### config.mk
export PLATFORM = asap7
export DESIGN_NAME = i2s_sample_serializer_flat
export DESIGN_NICKNAME = d
export VERILOG_FILES = /design/src/rtl/i2s_sample_serializer_if.sv /design/src/rtl/i2s_sample_serializer.sv /design/src/flat_wrapper.sv
export SDC_FILE = /design/constraint.sdc
export NUM_CORES = 1
export LEC_CHECK = 0
export CORE_MARGIN = 3
export CORE_UTILIZATION = 68
export CORNER = TC
export DETAILED_ROUTE_END_ITERATION = 8
export DONT_BUFFER_PORTS = 1
export PLACE_DENSITY_LB_ADDON = 0.05
export SLEW_MARGIN = 15
export SYNTH_ARGS = -nofsm -noshare
export SYNTH_HDL_FRONTEND = slang
export SYNTH_SLANG_ARGS = --single-unit
### constraint.sdc
# times in ps, capacitances in fF
create_clock -name MasterCLK -period 525 [get_ports MasterCLK]
set_input_delay 26.25 -clock MasterCLK [delete_from_list [all_inputs] [get_ports MasterCLK]]
set_output_delay 26.25 -clock MasterCLK [all_outputs]
set_load 3 [all_outputs]
### src/rtl/i2s_sample_serializer_if.sv
// Sample push bus between the mixer and the I2S output stage.
// The mixer drives SampleIn/SampleValid; the serializer answers with SampleReady.
`timescale 1ns/1ps
interface i2s_sample_serializer_if;
    logic [31:0] SampleIn;
    logic        SampleValid;
    logic        SampleReady;

    modport master (output SampleIn, output SampleValid, input SampleReady);
    modport slave  (input SampleIn, input SampleValid, output SampleReady);
endinterface

### src/rtl/i2s_sample_serializer.sv
// Stereo sample FIFO feeding a Philips I2S transmitter (16-bit slots, 32 BCLK/frame).
// Define I2S_UNDERRUN_HOLD_EN to repeat the previous frame on underrun instead of sending silence.
`timescale 1ns/1ps
module i2s_sample_serializer #(
    parameter int CLK_DIV    = 35,
    parameter int FIFO_DEPTH = 4
) (
    input  logic                          MasterCLK,
    input  logic                          Reset,
    input  logic                          Enable,
    i2s_sample_serializer_if.slave        smp,
    output logic                          SampleRequest,
    output logic [$clog2(FIFO_DEPTH):0]   FifoLevel,
    output logic [7:0]                    UnderrunCount,
    output logic                          I2S_CLK,
    output logic                          I2S_WS,
    output logic                          I2S_DATA
);

    localparam int AW    = $clog2(FIFO_DEPTH);
    localparam int DIV_W = (CLK_DIV > 1) ? $clog2(CLK_DIV) : 1;
    localparam logic [DIV_W-1:0] DIV_LAST = DIV_W'(CLK_DIV - 1);
    localparam logic [AW:0]      LVL_FULL = (AW + 1)'(FIFO_DEPTH);

    function automatic logic [7:0] sat_inc(input logic [7:0] v);
        return (v == 8'hFF) ? v : v + 8'd1;
    endfunction

    logic [31:0]      fifo_mem [FIFO_DEPTH];
    logic [AW-1:0]    wr_ptr;
    logic [AW-1:0]    rd_ptr;
    logic [DIV_W-1:0] div_cnt;
    logic [4:0]       slot;
    logic [31:0]      frame;

    logic             div_tc;
    logic             fall_evt;
    logic [4:0]       slot_nxt;
    logic [4:0]       bit_idx;
    logic             frame_start;
    logic             fifo_empty;
    logic             push;
    logic             pop;

    assign smp.SampleReady = (FifoLevel != LVL_FULL);
    assign div_tc          = (div_cnt == DIV_LAST);
    assign fall_evt        = Enable & div_tc & I2S_CLK;
    assign slot_nxt        = slot + 5'd1;
    // Slot s carries frame bit 32-s; slot 0 wraps to bit 0 of the outgoing frame.
    assign bit_idx         = 5'd0 - slot_nxt;
    assign frame_start     = fall_evt & (slot_nxt == 5'd0);
    assign fifo_empty      = (FifoLevel == '0);
    assign push            = smp.SampleValid & smp.SampleReady;
    assign pop             = frame_start & ~fifo_empty;

    // FIFO storage: contents need no reset, pointers/level define validity.
    always_ff @(posedge MasterCLK) begin
        if (push) begin
            fifo_mem[wr_ptr] <= smp.SampleIn;
        end
    end

    always_ff @(posedge MasterCLK or negedge Reset) begin
        if (!Reset) begin
            wr_ptr    <= '0;
            rd_ptr    <= '0;
            FifoLevel <= '0;
        end else begin
            if (push) begin
                wr_ptr <= wr_ptr + AW'(1);
            end
            if (pop) begin
                rd_ptr <= rd_ptr + AW'(1);
            end
            case ({push, pop})
                2'b10:   FifoLevel <= FifoLevel + 1'b1;
                2'b01:   FifoLevel <= FifoLevel - 1'b1;
                default: FifoLevel <= FifoLevel;
            endcase
        end
    end

    // Bit clock divider, slot sequencing and frame loading.
    always_ff @(posedge MasterCLK or negedge Reset) begin
        if (!Reset) begin
            div_cnt       <= '0;
            I2S_CLK       <= 1'b0;
            slot          <= 5'd31;
            I2S_WS        <= 1'b0;
            I2S_DATA      <= 1'b0;
            frame         <= '0;
            SampleRequest <= 1'b0;
            UnderrunCount <= '0;
        end else if (!Enable) begin
            div_cnt       <= '0;
            I2S_CLK       <= 1'b0;
            slot          <= 5'd31;
            I2S_WS        <= 1'b0;
            I2S_DATA      <= 1'b0;
            frame         <= '0;
            SampleRequest <= 1'b0;
        end else begin
            SampleRequest <= pop;
            if (div_tc) begin
                div_cnt <= '0;
                I2S_CLK <= ~I2S_CLK;
            end else begin
                div_cnt <= div_cnt + DIV_W'(1);
            end
            if (fall_evt) begin
                slot     <= slot_nxt;
                I2S_WS   <= slot_nxt[4];
                I2S_DATA <= frame[bit_idx];
                if (frame_start) begin
                    if (!fifo_empty) begin
                        frame <= fifo_mem[rd_ptr];
                    end else begin
`ifdef I2S_UNDERRUN_HOLD_EN
                        frame <= frame;
`else
                        frame <= '0;
`endif
                        UnderrunCount <= sat_inc(UnderrunCount);
                    end
                end
            end
        end
    end

endmodule

### src/flat_wrapper.sv
// flat-port wrapper written by rule: the top's interface ports become plain ports
module i2s_sample_serializer_flat 
#(
    parameter int CLK_DIV    = 35,
    parameter int FIFO_DEPTH = 4
)
  (MasterCLK, Reset, Enable, SampleRequest, FifoLevel, UnderrunCount, I2S_CLK, I2S_WS, I2S_DATA, smp_SampleIn, smp_SampleValid, smp_SampleReady);
  i2s_sample_serializer_if smp_i ();
  input  logic MasterCLK;
  input  logic Reset;
  input  logic Enable;
  output logic SampleRequest;
  output logic [$clog2(FIFO_DEPTH):0] FifoLevel;
  output logic [7:0] UnderrunCount;
  output logic I2S_CLK;
  output logic I2S_WS;
  output logic I2S_DATA;
  input wire logic [$bits(smp_i.SampleIn)-1:0] smp_SampleIn;
  input wire logic [$bits(smp_i.SampleValid)-1:0] smp_SampleValid;
  output wire logic [$bits(smp_i.SampleReady)-1:0] smp_SampleReady;
  assign smp_i.SampleIn = smp_SampleIn;
  assign smp_i.SampleValid = smp_SampleValid;
  assign smp_SampleReady = smp_i.SampleReady;
  i2s_sample_serializer #(.CLK_DIV(CLK_DIV), .FIFO_DEPTH(FIFO_DEPTH)) u_core (.MasterCLK(MasterCLK), .Reset(Reset), .Enable(Enable), .smp(smp_i), .SampleRequest(SampleRequest), .FifoLevel(FifoLevel), .UnderrunCount(UnderrunCount), .I2S_CLK(I2S_CLK), .I2S_WS(I2S_WS), .I2S_DATA(I2S_DATA));
endmodule
==> impl_metrics.json, run 1 <==
{
  "synth_fa_ha_area_share_pct": 0,
  "dr_wl_m3_um": 1280,
  "num_vias": 8921,
  "peakVddDrop_mv": 3.89,
  "grt_remaining_overflow": 0,
  "wire_per_inst_um": 2.01,
  "drc": 0,
  "antennaDiodeCount": 0,
  "setup_tns_ps": 0,
  "wl_m2_um": 863,
  "place_congestion": 0.564,
  "synth_top_cell_area_share_pct": 29.6,
  "finalClockSkew_ps": 6.32,
  "start_util_pct": 70.4,
  "vias_per_cell": 7.11,
  "grt_pass1_wl_um": 4040,
  "crit_required_ps": 604,
  "r2r_end": "u_core.fifo_mem[3][3]",
  "swShare_pct": 31.2,
  "synthTopCellsByCount": "AO21x1, NOR2x1, DFFHQNx1",
  "ios": 52,
  "crit_chain": "INVx2 > OR3x1 > AND2x2 > AND3x1 > BUFx10 > NOR2x1 > AO21x1 > BUFx2",
  "critical_path_class": "reg2reg",
  "synth_comb_area_leader": "compound AO/OA/AOI/OAI gates",
  "wirelength_um": 2520,
  "slew_violations": 0,
  "final-hold-violation-count": 0,
  "grt_pass1_vias": 8444,
  "clock.fmax_mhz": 2350,
  "path_buf_inv": 3,
  "ys_ff_latch": 190,
  "clk_root_buffer_cell": "BUFx4",
  "rows": 49,
  "synth_xor_area_share_pct": 1.78,
  "hold_depth": 3,
  "cts_tree": "built",
  "fin_crit_ps": 426,
  "switchingPower_uw": 563,
  "post-synth-top-count-cell": "AO21x1",
  "path_max_fanout": 55,
  "coreArea_um2": 179,
  "drtPass1Iterations": 4,
  "clkPwrFrac_pct": 20.6,
  "postSynthCellCount": 919,
  "hpwl_um": 1490,
  "setup_viol": 0,
  "syn_area_um2": 126,
  "nNetsFinal": 1179,
  "synthFlopType": "DFFHQNx1",
  "whs_endpoint": "u_core.wr_ptr[0]",
  "worst_slack_ps": 99.3,
  "synth-compound-area-share_pct": 23.2,
  "cp_data_arrival_time_ps": 505,
  "min-delay-start": "smp_SampleValid",
  "reg2regPathDepth": 8,
  "leakagePower_uw": 0.116,
  "seqPwrFrac_pct": 43.4,
  "pre_cts_ws_ps": 135,
  "die_area_um2": 385,
  "io_buffer_count": 0,
  "startpoint_type": "register",
  "slew_headroom_pct": 11.8,
  "r2r_slack_ps": 99,
  "hold_class": "in2reg",
  "cts_buffer_depth": 2,
  "synth.area.top_cells": "DFFHQNx1, DFFASRHQNx1, AO21x1",
  "synthDistinctLibCells": 29,
  "grt_start_max_net_pins": 81,
  "worst_pin_slew_ps": 282,
  "reg2reg_from": "u_core.FifoLevel[0]",
  "endpoint_kind": "register",
  "antenna_left": 0,
  "yosys.area_share.simple_pct": 20.6,
  "period_share_pct": 81.1,
  "worst_path_max_delay_cell": "DFFASRHQNx1",
  "ys_warn_count": 1,
  "cts_made_buffers": 17,
  "htree_levels": 4,
  "area_delta_synth_final_pct": 18.1,
  "power.density_mw_per_mm2": 12100,
  "synth_top_area_cell": "DFFHQNx1",
  "clk_latency_ps": 86,
  "drt_iter0_markers": 224,
  "combPwrFrac_pct": 36.0,
  "path_clk_slew_ps": 19,
  "outcome": "complete, no violations",
  "intPower_uw": 1240,
  "cp_top_family": "simple AND/OR/NAND/NOR gates",
  "cts_sinks": 190,
  "yosysSeqAreaShare_pct": 48.2,
  "wl_m4_um": 302,
  "rsz0062_at_grt": "false",
  "drive_above_1_share_pct": 33.6,
  "cpPeakStageDelay_ps": 81,
  "track_usage_pct": 7.82,
  "drv_cap": 0,
  "dieWidth_um": 19.6,
  "fp.dieH_um": 19.6,
  "avgSynthCellArea_um2": 0.137,
  "async_flop_share_pct": 32.6
}
[tightest hold or removal path, stage by stage]
cell and delay [ps]:
BUFx2 17, AND2x2 30, XNOR2x2 30
[registers in the layout, indices dropped and copies added (netlist names), 2 cells and up]
register and flops:
u_core.frame 32, u_core.slot 5, u_core.UnderrunCount 8, u_core.wr_ptr 2, u_core.FifoLevel 3, u_core.div_cnt 6
u_core.fifo_mem 128, u_core.rd_ptr 2
[layout make-up]
cell class                      instances  area (µm²)
Timing Repair Buffer                  209        16.0
Inverter                               59        2.64
Fill cell                             731        30.3
Multi-Input combinational cell        604        57.5
Tap cell                               98        2.86
Clock buffer                           22        4.77
Clock inverter                         10        1.68
Sequential cell                       190        60.8
Tie cell                               62        2.71
[how the worst max path moves through the flow]
stage,slack [ps],to,depth (start not counted),startpoint
global route,92,u_core.fifo_mem[3][10],8,u_core.FifoLevel[0]
CTS,125,u_core.fifo_mem[3][13],8,u_core.FifoLevel[0]
global placement,142,u_core.FifoLevel[1],6,u_core.div_cnt[0]
finish,99,u_core.fifo_mem[3][3],8,u_core.FifoLevel[0]
floorplan,205,u_core.UnderrunCount[6],8,u_core.div_cnt[0]
detailed placement,135,u_core.FifoLevel[1],6,u_core.div_cnt[0]
[layout by cell type, fill, tap and decap left out, drive strengths merged]
cell type and instances:
AND3 17, AND2 38, OAI22 16, OR5 2
OA21 23, NOR2 138, AO32 17, OAI21 19
TIEHI 62, NOR3 1, XNOR2 12, AOI211 1
AOI21 2, OR3 14, INV 66, AO21 188
CKINVDC 3, OR2 37, OR4 9, DFFASRHQN 62
OA211 30, XOR2 2, DFFHQN 128, BUF 231
NAND2 38
[power groups by stage]
stage,registers [µW],clock network (µW),logic (µW)
finish,784,371,649
CTS,782,371,636
floorplan,783,0,495
detailed placement,795,0,523
global route,790,384,677
global placement,792,0,512
[what timing repair did]
action,in CTS,in global routing
setup buffers,0,0
endpoints found under the hold margin,241,6
hold buffers,197,2
[cell families after synthesis]
logic type                after synthesis
buffers and inverters                 124
AOI/OAI and AO/OA                     296
and+or+nand+nor                       294
other                                   1
DFF                                   190
xor gates and xnor gates               14
[stage by stage]
stage                     instance area [µm²]  hold slack (ps)  power [µW]  instances  util, %
after floorplan                           129           -0.418        1280        980        -
after global placement                    128             7.19        1300       1023     71.3
after detailed placement                  128             7.24        1320       1023     71.3
after CTS                                 149            0.144        1790       1252     83.0
after global routing                      149           0.0272        1850       1254     83.1
final                                     149             4.18        1800       1254     83.1
[per-layer routing]
metal	track usage, %	vias to the layer above
M3	16.5	582
M5	2.10	2
M6	0	0
M2	16.5	4821
M4	2.67	54
M1	-	3462
M7	0	-
Power figures use the tool's default switching activity.
==> run 2: changes to the inputs <==
--- a/config.mk
+++ b/config.mk
@@ -6,7 +6,7 @@
 export NUM_CORES = 1
 export LEC_CHECK = 0
 export CORE_MARGIN = 3
-export CORE_UTILIZATION = 68
+export CORE_UTILIZATION = 57
 export CORNER = TC
 export DETAILED_ROUTE_END_ITERATION = 8
 export DONT_BUFFER_PORTS = 1
==> constraint.sdc (replaced) <==
# times in ps, capacitances in fF
create_clock -name MasterCLK -period 340 [get_ports MasterCLK]
set_input_delay 17 -clock MasterCLK [delete_from_list [all_inputs] [get_ports MasterCLK]]
set_output_delay 17 -clock MasterCLK [all_outputs]
set_load 3 [all_outputs]
==> impl_metrics.json, run 2 (same netlist as run 1, synthesis figures left out) <==
{
  "hold_ws_ps": -0.0832,
  "antenna_left": 0,
  "clk_latency_ps": 87,
  "wire_per_inst_um": 1.98,
  "dieWidth_um": 20.9,
  "outcome": "complete, but fails checks",
  "path_max_fanout": 7,
  "ios": 52,
  "peakVddDrop_mv": 5.12,
  "finalClockSkew_ps": 6.97,
  "crit_path_frequent_cell": "NAND2x1",
  "worst_pin_slew_ps": 124,
  "endpoint_kind": "register",
  "io_buffer_count": 0,
  "htree_levels": 4,
  "largest_reg_flops": 128,
  "cts_buffer_depth": 2,
  "wl_m4_um": 224,
  "rsz0062_at_grt": "false",
  "crit_chain": "NAND2x1 > OR5x1 > BUFx3 > OR3x1 > OR2x2 > XNOR2x2 > NAND2x1 > BUFx2",
  "critical_path_class": "reg2reg",
  "final_cell_mix": "BUFx2, AO21x1, NOR2x1, DFFHQNx1",
  "placed_cell_area_um2": 130,
  "vias_per_cell": 6.81,
  "drive_above_1_share_pct": 34.6,
  "wl_m2_um": 980,
  "fp.dieH_um": 20.9,
  "track_usage_pct": 7.03,
  "layout_commonest_cell": "BUFx2",
  "grt_start_max_net_pins": 71,
  "die_area_um2": 436,
  "num_vias": 8732,
  "worst_slack_ps": 6.50,
  "antennaDiodeCount": 0,
  "path_clk_slew_ps": 20,
  "cts_made_buffers": 17,
  "cp_data_arrival_time_ps": 399,
  "period_share_pct": 98.1,
  "hpwl_um": 1610,
  "power.density_mw_per_mm2": 18000,
  "slew_violations": 0,
  "crit_required_ps": 406,
  "drc": 0,
  "clk_root_buffer_cell": "BUFx4",
  "grt_pass1_vias": 8363,
  "setup_tns_ps": 0,
  "top_regs": "u_core.fifo_mem: 128 flops, u_core.frame: 32 flops, u_core.UnderrunCount: 8 flops",
  "pre_cts_ws_ps": 27.4,
  "coreArea_um2": 217,
  "area_delta_synth_final_pct": 19.8,
  "grt_pass1_wl_um": 4050,
  "regMostFlops": "u_core.fifo_mem",
  "drtPass1Iterations": 4,
  "setup_viol": 0,
  "worst_path_max_delay_cell": "DFFASRHQNx1",
  "cts_tree": "built",
  "final_area_um2": 151,
  "fin_crit_ps": 333,
  "final-hold-violation-count": 3,
  "violations": "hold timing",
  "nNetsFinal": 1199,
  "cp_top_family": "simple AND/OR/NAND/NOR gates",
  "startpoint_type": "register",
  "start_util_pct": 58.3,
  "place_congestion": 0.554,
  "drt_iter0_markers": 275,
  "slew_headroom_pct": 61.3,
  "drv_cap": 0,
  "dr_wl_m3_um": 1260,
  "clock.fmax_mhz": 3000,
  "rows": 54,
  "grt_remaining_overflow": 0,
  "fillers": 1066,
  "leakagePower_uw": 0.118,
  "path_buf_inv": 2,
  "cts_sinks": 190,
  "wirelength_um": 2540,
  "cpPeakStageDelay_ps": 68,
  "power_uw": 2720,
  "hold_class": "in2async"
}
[run 2: cell types whose count changed in the layout (fill, tap and decap cells not counted)]
cell	change
BUFx10	-2
BUFx2	-2
BUFx24	-2
BUFx3	+19
BUFx4f	-1
BUFx6f	+4
CKINVDCx5p33	+2
CKINVDCx6p67	-1
CKINVDCx8	+3
INVx3	-1
INVx5	+1
INVx6	-1
[run 2: stage by stage]
step | cells | hold slack, ps | utilization, %
after global placement | 1053 | -1.79 | 60.0
after floorplan | 980 | -9.67 | -
after CTS | 1281 | 2.16 | 69.7
after detailed placement | 1053 | -2.03 | 60.0
after global routing | 1283 | 0.532 | 69.8
final | 1283 | -0.0832 | 69.8
[run 2: power breakdown]
| group | switching (µW) | total (µW) | internal [µW] |
|---|---|---|---|
| combinational | 421 | 998 | 577 |
| clock | 273 | 519 | 245 |
| sequential | 177 | 1210 | 1030 |
| total | 872 | 2720 | 1850 |
[run 2: final timing paths]
check,startpoint,endpoint,slack (ps),cells past startpoint
min in group MasterCLK,smp_SampleIn[19],u_core.fifo_mem[0][19],5,5
worst min-delay path,Reset,u_core.UnderrunCount[0],-0.08,5
max in group asynchronous,Reset,u_core.slot[0],270,5
worst max-delay path,u_core.div_cnt[4],u_core.slot[3],7,8
worst max register to register,u_core.div_cnt[4],u_core.slot[3],7,8
worst min register to register,u_core.frame[27],u_core.frame[27],58,1
[run 2: routing by layer]
| layer | GRT usage [%] | share of wire (%) | vias to the layer above |
|---|---|---|---|
| M1 | - | - | 3501 |
| M2 | 15.6 | 39 | 4778 |
| M3 | 14.4 | 49 | 397 |
| M4 | 2.04 | 8.8 | 56 |
| M5 | 1.99 | 3.0 | 0 |
| M6 | 0 | 0 | 0 |
| M7 | 0 | 0 | - |
[run 2: cell type report]
class | count | area [µm²] | area share (%)
sequential | 190 | 60.8 | 40.2
multi-input combinational | 604 | 57.5 | 38.1
timing repair buffer | 229 | 17.9 | 11.8
clock buffer | 18 | 3.57 | 2.36
tap | 108 | 3.15 | 2.08
clock inverter | 13 | 2.84 | 1.88
tie | 62 | 2.71 | 1.79
inverter | 59 | 2.64 | 1.75
[run 2: timing repair]
action | 4_1_cts | 5_1_grt
setup endpoints to repair | 0 | 1
setup buffers | 0 | 2
endpoints found under the hold margin | 241 | 0
hold buffers | 197 | 0
[run 2: worst reg2reg max path, stage by stage (launching register included)]
cell and delay [ps]:
DFFASRHQNx1 68, NAND2x1 16, OR5x1 64, BUFx3 35, OR3x1 39, OR2x2 30
XNOR2x2 27, NAND2x1 10, BUFx2 23
